**config.mk**
```make
export PLATFORM = ihp-sg13g2
export DESIGN_NAME = proc_ctrl_flat
export DESIGN_NICKNAME = d
export VERILOG_FILES = /design/src/rtl/proc_pkg.sv /design/src/rtl/proc_ctrl_if.sv /design/src/rtl/dec3to8.sv /design/src/rtl/proc_ctrl.sv /design/src/flat_wrapper.sv
export SDC_FILE = /design/constraint.sdc
export NUM_CORES = 1
export LEC_CHECK = 0
export ABC_AREA = 1
export BUFFER_PORTS_ARGS = -buffer_cell sg13g2_buf_2
export CAP_MARGIN = 10
export CORE_AREA = 22 22 85 88
export DETAILED_ROUTE_END_ITERATION = 16
export DIE_AREA = 0 0 107 110
export GPL_TIMING_DRIVEN = 0
export PLACE_DENSITY = 0.74
export SYNTH_ARGS = -nofsm -noshare
export SYNTH_HDL_FRONTEND = slang
export SYNTH_HIERARCHICAL = 1
export SYNTH_SLANG_ARGS = --single-unit
```
**constraint.sdc**
```tcl
create_clock -name clk -period 1.8 [get_ports clk]
set_input_delay 0.18 -clock clk [delete_from_list [all_inputs] [get_ports clk]]
set_output_delay 0.18 -clock clk [all_outputs]
set_load 0.03 [all_outputs]
```
**src/rtl/proc_pkg.sv**
```systemverilog
// rtl/proc_pkg.sv - shared opcode, bus-select and FSM state definitions for the processor control path
package proc_pkg;

    localparam logic [2:0] OP_MV  = 3'b000;
    localparam logic [2:0] OP_MVT = 3'b001;
    localparam logic [2:0] OP_ADD = 3'b010;
    localparam logic [2:0] OP_SUB = 3'b011;

    // Bus select codes above the register file range 0-7
    localparam logic [3:0] SEL_IMM = 4'd8;
    localparam logic [3:0] SEL_G   = 4'd9;

    typedef enum logic [1:0] {
        T0 = 2'd0,
        T1 = 2'd1,
        T2 = 2'd2,
        T3 = 2'd3
    } state_t;

endpackage

```
**src/rtl/proc_ctrl_if.sv**
```systemverilog
// rtl/proc_ctrl_if.sv - bus-select / load-enable bundle between proc_ctrl (master) and the datapath (slave)
// Signals: ir (immediate word), sel (bus select), r_in (R0-R7 loads), a_in, g_in,
// addsub, done, and illegal when PROC_CTRL_ILLEGAL_TRAP_EN is defined.
interface proc_ctrl_if #(
    parameter int IR_W = 16
);
    logic [IR_W-1:0] ir;
    logic [3:0]      sel;
    logic [7:0]      r_in;
    logic            a_in;
    logic            g_in;
    logic            addsub;
    logic            done;
`ifdef PROC_CTRL_ILLEGAL_TRAP_EN
    logic            illegal;
`endif

`ifdef PROC_CTRL_ILLEGAL_TRAP_EN
    modport master (output ir, sel, r_in, a_in, g_in, addsub, done, illegal);
    modport slave  (input  ir, sel, r_in, a_in, g_in, addsub, done, illegal);
`else
    modport master (output ir, sel, r_in, a_in, g_in, addsub, done);
    modport slave  (input  ir, sel, r_in, a_in, g_in, addsub, done);
`endif

endinterface

```
**src/rtl/dec3to8.sv**
```systemverilog
// rtl/dec3to8.sv - gated 3-to-8 one-hot decoder for register load enables
// Ports: en (gate), sel (register index), y (one-hot output, all zero when en=0)
module dec3to8 (
    input  logic       en,
    input  logic [2:0] sel,
    output logic [7:0] y
);

    always_comb begin
        y = '0;
        if (en) begin
            y[sel] = 1'b1;
        end
    end

endmodule

```
**src/rtl/proc_ctrl.sv**
```systemverilog
// rtl/proc_ctrl.sv - instruction register and T0-T3 sequencer driving bus select and load enables
// Ports: clk, resetn (async active-low), run (start, sampled in T0), din (instruction word),
// bus (proc_ctrl_if master: ir, sel, r_in, a_in, g_in, addsub, done[, illegal]).
// Optional feature macro: PROC_CTRL_ILLEGAL_TRAP_EN - opcode 1xx pulses illegal instead of done.
module proc_ctrl
    import proc_pkg::*;
#(
    parameter int IR_W = 16
) (
    input  logic            clk,
    input  logic            resetn,
    input  logic            run,
    input  logic [IR_W-1:0] din,
    proc_ctrl_if.master     bus
);

    state_t          state;
    state_t          state_nxt;
    logic [IR_W-1:0] ir_q;

    logic [2:0] opcode;
    logic       imm;
    logic [2:0] rx;
    logic [2:0] ry;
    logic [3:0] op2_sel;
    logic       rx_load;
    logic       unused_ir_bits;

    assign opcode  = ir_q[15:13];
    assign imm     = ir_q[12];
    assign rx      = ir_q[11:9];
    assign ry      = ir_q[2:0];
    assign op2_sel = imm ? SEL_IMM : {1'b0, ry};

    // Immediate payload bits are consumed by the mux through ir, not here
    assign unused_ir_bits = ^ir_q[8:3];

    always_ff @(posedge clk or negedge resetn) begin
        if (!resetn) begin
            state <= T0;
            ir_q  <= '0;
        end else begin
            state <= state_nxt;
            if (state == T0 && run) begin
                ir_q <= din;
            end
        end
    end

    // Outputs decode from state and ir only, so an async reset clears them at once
    always_comb begin
        state_nxt  = state;
        bus.sel    = 4'd0;
        bus.a_in   = 1'b0;
        bus.g_in   = 1'b0;
        bus.addsub = 1'b0;
        bus.done   = 1'b0;
        rx_load    = 1'b0;
`ifdef PROC_CTRL_ILLEGAL_TRAP_EN
        bus.illegal = 1'b0;
`endif
        case (state)
            T0: begin
                if (run) begin
                    state_nxt = T1;
                end
            end
            T1: begin
                case (opcode)
                    OP_MV: begin
                        bus.sel   = op2_sel;
                        rx_load   = 1'b1;
                        bus.done  = 1'b1;
                        state_nxt = T0;
                    end
                    OP_MVT: begin
                        // The mux does the shift; only the immediate path is selected here
                        bus.sel   = SEL_IMM;
                        rx_load   = 1'b1;
                        bus.done  = 1'b1;
                        state_nxt = T0;
                    end
                    OP_ADD, OP_SUB: begin
                        bus.sel   = {1'b0, rx};
                        bus.a_in  = 1'b1;
                        state_nxt = T2;
                    end
                    default: begin
`ifdef PROC_CTRL_ILLEGAL_TRAP_EN
                        bus.illegal = 1'b1;
`else
                        bus.done    = 1'b1;
`endif
                        state_nxt = T0;
                    end
                endcase
            end
            T2: begin
                bus.sel    = op2_sel;
                bus.addsub = opcode[0];
                bus.g_in   = 1'b1;
                state_nxt  = T3;
            end
            T3: begin
                bus.sel   = SEL_G;
                rx_load   = 1'b1;
                bus.done  = 1'b1;
                state_nxt = T0;
            end
            default: begin
                state_nxt = T0;
            end
        endcase
    end

    assign bus.ir = ir_q;

    dec3to8 u_dec3to8 (
        .en  (rx_load),
        .sel (rx),
        .y   (bus.r_in)
    );

endmodule

```
**src/flat_wrapper.sv**
```systemverilog
// flat-port wrapper written by rule: the top's interface ports become plain ports
module proc_ctrl_flat import proc_pkg::*;
#(
    parameter int IR_W = 16
)
  (clk, resetn, run, din, bus_ir, bus_sel, bus_r_in, bus_a_in, bus_g_in, bus_addsub, bus_done);
  proc_ctrl_if #(.IR_W(IR_W)) bus_i ();
  input  logic clk;
  input  logic resetn;
  input  logic run;
  input  logic [IR_W-1:0] din;
  output wire logic [$bits(bus_i.ir)-1:0] bus_ir;
  output wire logic [$bits(bus_i.sel)-1:0] bus_sel;
  output wire logic [$bits(bus_i.r_in)-1:0] bus_r_in;
  output wire logic [$bits(bus_i.a_in)-1:0] bus_a_in;
  output wire logic [$bits(bus_i.g_in)-1:0] bus_g_in;
  output wire logic [$bits(bus_i.addsub)-1:0] bus_addsub;
  output wire logic [$bits(bus_i.done)-1:0] bus_done;
  assign bus_ir = bus_i.ir;
  assign bus_sel = bus_i.sel;
  assign bus_r_in = bus_i.r_in;
  assign bus_a_in = bus_i.a_in;
  assign bus_g_in = bus_i.g_in;
  assign bus_addsub = bus_i.addsub;
  assign bus_done = bus_i.done;
  proc_ctrl #(.IR_W(IR_W)) u_core (.clk(clk), .resetn(resetn), .run(run), .din(din), .bus(bus_i));
endmodule
```
==> results of run 1 <==
## report_power, final
group	internal [mW]	switching, mW
combinational	0.346	0.550
clock	0.0585	0.0887
sequential	0.808	0.119
## worst paths after layout
path | cells after the start | startpoint | to
min in group asynchronous | 1 | resetn | u_core/bus.ir[9]
worst max register to register | 5 | u_core/state[1] | u_core/bus.ir[7]
worst min-delay path | 3 | din[12] | u_core/bus.ir[12]
worst max-delay path | 6 | u_core/bus.ir[14] | bus_r_in[3]
max in group asynchronous | 2 | resetn | u_core/bus.ir[2]
worst min register to register | 1 | u_core/bus.ir[4] | u_core/bus.ir[4]
## registers in the layout, summed over array words and instances (netlist names)
name / cells
u_core/bus.ir: 16
u_core/state: 2
## placed cells by master, fill, tap and decap left out
cell and n:
nor4_2 1, nor3_1 1, dfrbpq_1 18, a21oi_1 6, nor2_1 17, buf_2 55
nand2_2 5, nor2b_1 2, inv_1 7, o21ai_1 2, nand2_1 16, mux2_1 12
nand3_1 2, inv_2 2, buf_4 2, inv_4 3, a21o_1 1, buf_1 4
## routing by layer
layer   track usage  vias up  routed length [um]
Metal1            -      440                   -
Metal2       0.1279      365                2214
Metal3      0.07739        2                1891
Metal4            0        0                   4
Metal5            0        -                   0
## per-stage QoR
| step | power (mW) | hold slack (ns) | std cells | util | area, sq um |
|---|---|---|---|---|---|
| 2_1_floorplan | 1.509 | 0.2770 | 95 | - | 1649 |
| 4_1_cts | 1.991 | 0.1538 | 156 | 0.5415 | 2188 |
| 3_3_place_gp | 1.813 | 0.3065 | 145 | 0.5204 | 2103 |
| 6_report | 1.971 | 0.1585 | 156 | 0.5415 | 2188 |
| 5_1_grt | 2.082 | 0.1450 | 156 | 0.5415 | 2188 |
| 3_5_place_dp | 1.846 | 0.3123 | 149 | 0.5276 | 2132 |
## final cells by class
class / instances / share of cell area
buffer: 2 / 0.01327
inverter: 10 / 0.03400
multi-input combinational: 65 / 0.3035
sequential: 18 / 0.4030
timing repair buffer: 54 / 0.2206
clock inverter: 2 / 0.004975
clock buffer: 5 / 0.02073
## kinds of logic (layout without fill, tap and decap cells)
family	count (synthesis)	in the layout	synth area share
and+or+nand+nor	44	44	0.2189
DFF	18	18	0.5347
muxes	12	12	0.1320
buffers and inverters	12	73	0.06271
AOI/OAI and AO/OA	9	9	0.05171
## worst min-delay path, cell delays in order
cell and delay, ns:
buf_2 0.06, nor2_1 0.05, a21oi_1 0.03
==> results.md, run 1 <==
* Leakage at 125.3 nW
* Fin. Hold Viols at 0
* Pins Over Slew Limit at 0
* Status: completed
* Clock skew at 0.004917 ns
* Initial Util at 0.4082
* Fill cells at 248
* H-tree depth at 2
* Post-DRT Antenna Nets at 0
* Crit path cell chain: inv_1, nand2_1, a21oi_1, nand2_2, nor2_1, buf_2
* FF/Latch Area at 881.8 sq um
* Max clock buf depth at 2
* Port bufs at 50
* Endpoint class of the critical path: primary output
* Post-cts resize count at 0
* Cell variety after synth at 16
* Critical Path Fanout Max at 4
* Syn Area/Cell at 17.36 sq um
* Synthesized area at 1649 sq um
* Routability-driven placement congestion ratio at 0.5327
* Max-slew headroom at 0.9044
* Largest net degree at the start of global routing at 9
* # rows at 17
* Biggest cell delay along the critical path at 0.20 ns
* YS warnings at 5
* CP max-delay cell: dfrbpq_1
* Postcts setup bufs at 0
* Final-stage net count at 175
* Most used DFF post-synth: dfrbpq_1
* Worst slew pin tran at 0.2398 ns
* R2r setup slk at 0.77 ns
* RSZ-0062 raised after global routing: false
* Peak VDD IR at 12.47 mV
* Die span in x at 107 um
* Period utilization at 0.6840
* CTS tree: done
* DRT Pass-1 Iters at 4
* Final wirelength at 4.109 mm
* Vias in the first global route at 860
* Crit path setup slack, layout at 0.5688 ns
* Ant diodes at 0
* Fraction of layout cells with a size suffix above 1 at 0.4359
* Top Ports at 51
* Die Footprint at 11,770 sq um
* Delay-heaviest family, CP: simple AND/OR/NAND/NOR gates
* DRC viols at 0
* Total number of vias at 807
* Critical path launch point type: flop
* P&R area growth vs syn at 32.67%
* Sequential fraction of the synthesis area at 0.5347
* Dpl hpwl at 3.484 mm
* Area of the multi-input gates at 664.1 sq um
* Pre-CTS WS at 0.7766 ns
* WL/cell at 26.34 um
* GRT overflow at 0
* # hold bufs at CTS at 0
* Worst Path Required at 1.62 ns
* Worst-Skew Late Latency at 0.19 ns
* Class of the worst hold path: input port to flop
* Tapcells at 0
* Fmax at 0.8122 GHz
* Buf/Inv on CP at 2
* Post-synth top area share at 0.5347
* Num CTS Buffers at 5
* Max-cap violations at 0
* GRT Overall Usage at 0.04996
* CTS root buf: buf_2
* Drt first-iter violations at 31
* Reg clk slew, reported paths at 0.06 ns
* FF+latch count, synth at 18
* Sink Count at 18
* Top cells by instance count after synthesis: dfrbpq_1, nor2_1, nand2_1
* Final setup fails at 0
* Max-fanout violation count at 0
* Final Critical Period at 1.231 ns
* Pwr Density at 900.7 nW/um^2
* Core footprint at 4041 sq um
* Yosys top cell by area: dfrbpq_1
* Crit path kind: flop to primary output
* Syn nets at 114
* Die Span Y at 110 um
* First-pass GRT wire length at 5.961 mm
* Top cells by area, synth: dfrbpq_1, mux2_1, nor2_1
* Setup TNS at 0 ns
* Worst EP arrival at 1.05 ns
* Initial antenna violation count at 0
* Via density at 5.173
* Synth Instances at 95
* Cell with the most instances after synthesis: dfrbpq_1
Note: power is estimated with default switching activity, not from simulation.
==> run 2: changes to the inputs <==
--- a/config.mk
+++ b/config.mk
@@ -8,11 +8,11 @@
 export ABC_AREA = 1
 export BUFFER_PORTS_ARGS = -buffer_cell sg13g2_buf_2
 export CAP_MARGIN = 10
-export CORE_AREA = 22 22 85 88
+export CORE_MARGIN = 22
+export CORE_UTILIZATION = 42
 export DETAILED_ROUTE_END_ITERATION = 16
-export DIE_AREA = 0 0 107 110
 export GPL_TIMING_DRIVEN = 0
-export PLACE_DENSITY = 0.74
+export PLACE_DENSITY = 0.77
 export SYNTH_ARGS = -nofsm -noshare
 export SYNTH_HDL_FRONTEND = slang
 export SYNTH_HIERARCHICAL = 1
==> constraint.sdc (replaced) <==
create_clock -name clk -period 1.1 [get_ports clk]
set_input_delay 0.11 -clock clk [delete_from_list [all_inputs] [get_ports clk]]
set_output_delay 0.11 -clock clk [all_outputs]
set_load 0.03 [all_outputs]
==> run 2 against run 1 <==
Non-clock buffer count up 3. Setup slack worse by 0.52 ns. Sequential power up 66%. Largest cell class unchanged. Largest power group is now combinational cells. Cell area up 4.5%. Hold slack worse by 0.064 ns. Register-to-register slack worse by 0.64 ns. Critical path depth up 1. Sequential share of layout area down 1.4 points.
==> results.md, run 2 (synthesized netlist as in run 1, its figures left out) <==
* WHS at 0.09498 ns (-0.06354 ns)
* Internal at 2.066 mW (+70%)
* RSZ-0062 raised after global routing: true
* R2r setup slk at 0.13 ns (-0.64 ns)
* Sink Count at 18 (unchanged)
* Commonest non-fill, non-tap cells in the layout: buf_2, nor2_1, dfrbpq_1, nand2_1, mux2_1
* WL/cell at 25.43 um (-3.5%)
* Biggest cell delay along the critical path at 0.22 ns (+0.02 ns)
* Max-slew headroom at 0.9086 (+0.004270)
* Peak VDD IR at 15.65 mV (+25%)
* Total number of vias at 816 (+1.1%)
* First-pass GRT wire length at 5.745 mm (-3.6%)
* H-tree depth at 2 (unchanged)
* GRT Overall Usage at 0.05071 (+0.0007548)
* Post-DRT Antenna Nets at 0 (unchanged)
* Worst slew pin tran at 0.2291 ns (-0.01071 ns)
* DP Area at 2132 sq um (unchanged)
* Buf/Inv on CP at 3 (+1)
* Vias in the first global route at 853 (-0.81%)
* Final-stage net count at 178 (+1.7%)
* # rows at 16 (-1)
* Drt first-iter violations at 41 (+32%)
* Routability-driven placement congestion ratio at 0.5635 (+5.8%)
* Max-fanout violation count at 0 (unchanged)
* Min-Delay Startpoint: din[12]
* Area of the multi-input gates at 691.3 sq um (+4.1%)
* Routed wl Metal4 at 24 um (+500%)
* Max-cap violations at 0 (unchanged)
* Via density at 5.132 (-0.79%)
* Worst-case reg-to-reg path depth at 5 (unchanged)
* # placed instances at 149 (unchanged)
* Die span in x at 106.7 um (-0.31%)
* Final setup fails at 0 (unchanged)
* Delay-heaviest family, CP: buffers and inverters
* Endpoint class of the critical path: primary output
* Clock power frac at 0.070 (-0.005)
* Fmax at 0.9551 GHz
* Max clock buf depth at 2 (unchanged)
* Leakage at 107.9 nW (-14%)
* Final wirelength at 4.043 mm (-1.6%)
* Metal3 Wirelength at 1.792 mm (-5.2%)
* Initial antenna violation count at 0 (unchanged)
* Clock skew at 0.003213 ns (-0.001704 ns)
* Most common cell after layout, fill and taps aside: buf_2
* Num CTS Buffers at 5 (unchanged)
* Crit path kind: flop to primary output
* Largest net degree at the start of global routing at 9 (unchanged)
* Max reg flops at 16 (unchanged)
* Crit path setup slack, layout at 0.05302 ns (-0.5158 ns)
* Die Span Y at 106.7 um (-3.0%)
* Logic pwr share at 0.469 (+0.014)
* Total power draw at 3.341 mW (+70%)
* Class of the worst hold path: input port to flop
* Metal2 wire length at 2.226 mm (+0.54%)
* Worst reg2reg endpoint: u_core/bus.ir[3]
* Port bufs at 50 (unchanged)
* Initial Util at 0.4370 (+0.02885)
* CTS root buf: buf_2
* Final Critical Period at 1.047 ns
* Pwr Density at 1462 nW/um^2 (+62%)
* DRC viols at 0 (unchanged)
* Fraction of layout cells with a size suffix above 1 at 0.5094 (+0.07354)
* Flop pwr share at 0.461 (-0.010)
* Pins Over Slew Limit at 0 (unchanged)
* Period utilization at 0.9518
* Core footprint at 3774 sq um (-6.6%)
* Fin. Hold Viols at 0 (unchanged)
* Fin area at 2286 sq um (+4.5%)
* CTS tree: done
* Crit path cell chain: inv_2, nand2_2, a21oi_2, buf_1, nand2_2, o21ai_1, buf_2
* FF/Latch Area at 889.1 sq um (+0.82%)
* Fill cells at 214 (-14%)
* Die Footprint at 11,380 sq um (-3.3%)
* Critical path launch point type: flop
* Top Ports at 51 (unchanged)
* Pre-CTS WS at 0.08443 ns (-0.6922 ns)
* Dpl hpwl at 3.365 mm (-3.4%)
* GRT overflow at 0 (unchanged)
* Tapcells at 0 (unchanged)
* Crit path top cell by count: nand2_2
* Hold EP: u_core/bus.ir[12]
* Hold depth at 3 (unchanged)
* Worst Path Required at 0.99 ns (-0.63 ns)
* Ant diodes at 0 (unchanged)
* CP max-delay cell: dfrbpq_2
* Status: completed
* Reg clk slew, reported paths at 0.05 ns (about the same)
* Critical Path Fanout Max at 5 (+1)
* Worst-Skew Late Latency at 0.19 ns (about the same)
* Reg-to-Reg Start: u_core/state[1]
* Switching Share at 0.3816 (-0.002907)
* Worst EP arrival at 0.94 ns (-0.11 ns)
* Switching power at 1.275 mW (+68%)
* P&R area growth vs syn at 38.61%
* Fin cells at 159 (+1.9%)
* DRT Pass-1 Iters at 4 (unchanged)
## run 2: power groups by stage
stage	Clock (mW)	Sequential (mW)	Combinational, mW
after floorplan	0	1.76	0.711
after global placement	0	1.52	1.44
after detailed placement	0	1.53	1.49
after CTS	0.244	1.52	1.49
after global routing	0.275	1.57	1.68
final	0.235	1.54	1.57
## run 2: worst max path at each step
stage                       from          endpoint  slack, ns  depth (start not counted)
2_1_floorplan  u_core/bus.ir[14]        bus_sel[0]       0.08                          4
3_5_place_dp     u_core/state[1]  u_core/bus.ir[3]       0.08                          5
5_1_grt        u_core/bus.ir[15]        bus_sel[3]      -0.04                          7
6_report       u_core/bus.ir[15]        bus_sel[3]       0.05                          7
4_1_cts        u_core/bus.ir[14]       bus_r_in[6]      0.008                          6
3_3_place_gp   u_core/bus.ir[14]       bus_r_in[7]       0.21                          6
## run 2: stage by stage
step                      setup TNS, ns    util
after floorplan                       0       -
after global placement                0  0.5572
after detailed placement              0  0.5649
after CTS                             0  0.5817
after global routing            -0.1678  0.6058
final                                 0  0.6058
## run 2: worst reg2reg max path: stages, from the launching register on
cell and delay, ns:
dfrbpq_2 0.23, inv_4 0.05, nand3_1 0.06, buf_4 0.10, buf_1 0.20, mux2_1 0.21
## run 2: layout make-up
class / instances / area share
multi-input cells: 65 / 0.3024
repair buffers: 57 / 0.2357
plain buffers: 2 / 0.01270
inverters: 10 / 0.03571
flip-flops and latches: 18 / 0.3889
clock buffers: 5 / 0.01984
clock inverters: 2 / 0.004762
## run 2: what timing repair did
| item | 4_1_cts | 5_1_grt |
|---|---|---|
| hold buffers | 0 | 0 |
| gates resized for setup | 2 | 17 |
| setup endpoints to repair | 10 | 12 |
| setup buffers | 0 | 3 |
| pin swaps | 0 | 3 |
## run 2: routing by layer
layer	GRT usage	part of all wire	vias up
Metal1	-	-	445
Metal2	0.1281	0.55	367
Metal3	0.08096	0.44	4
Metal4	0	0.0059	0
Metal5	0	0	-
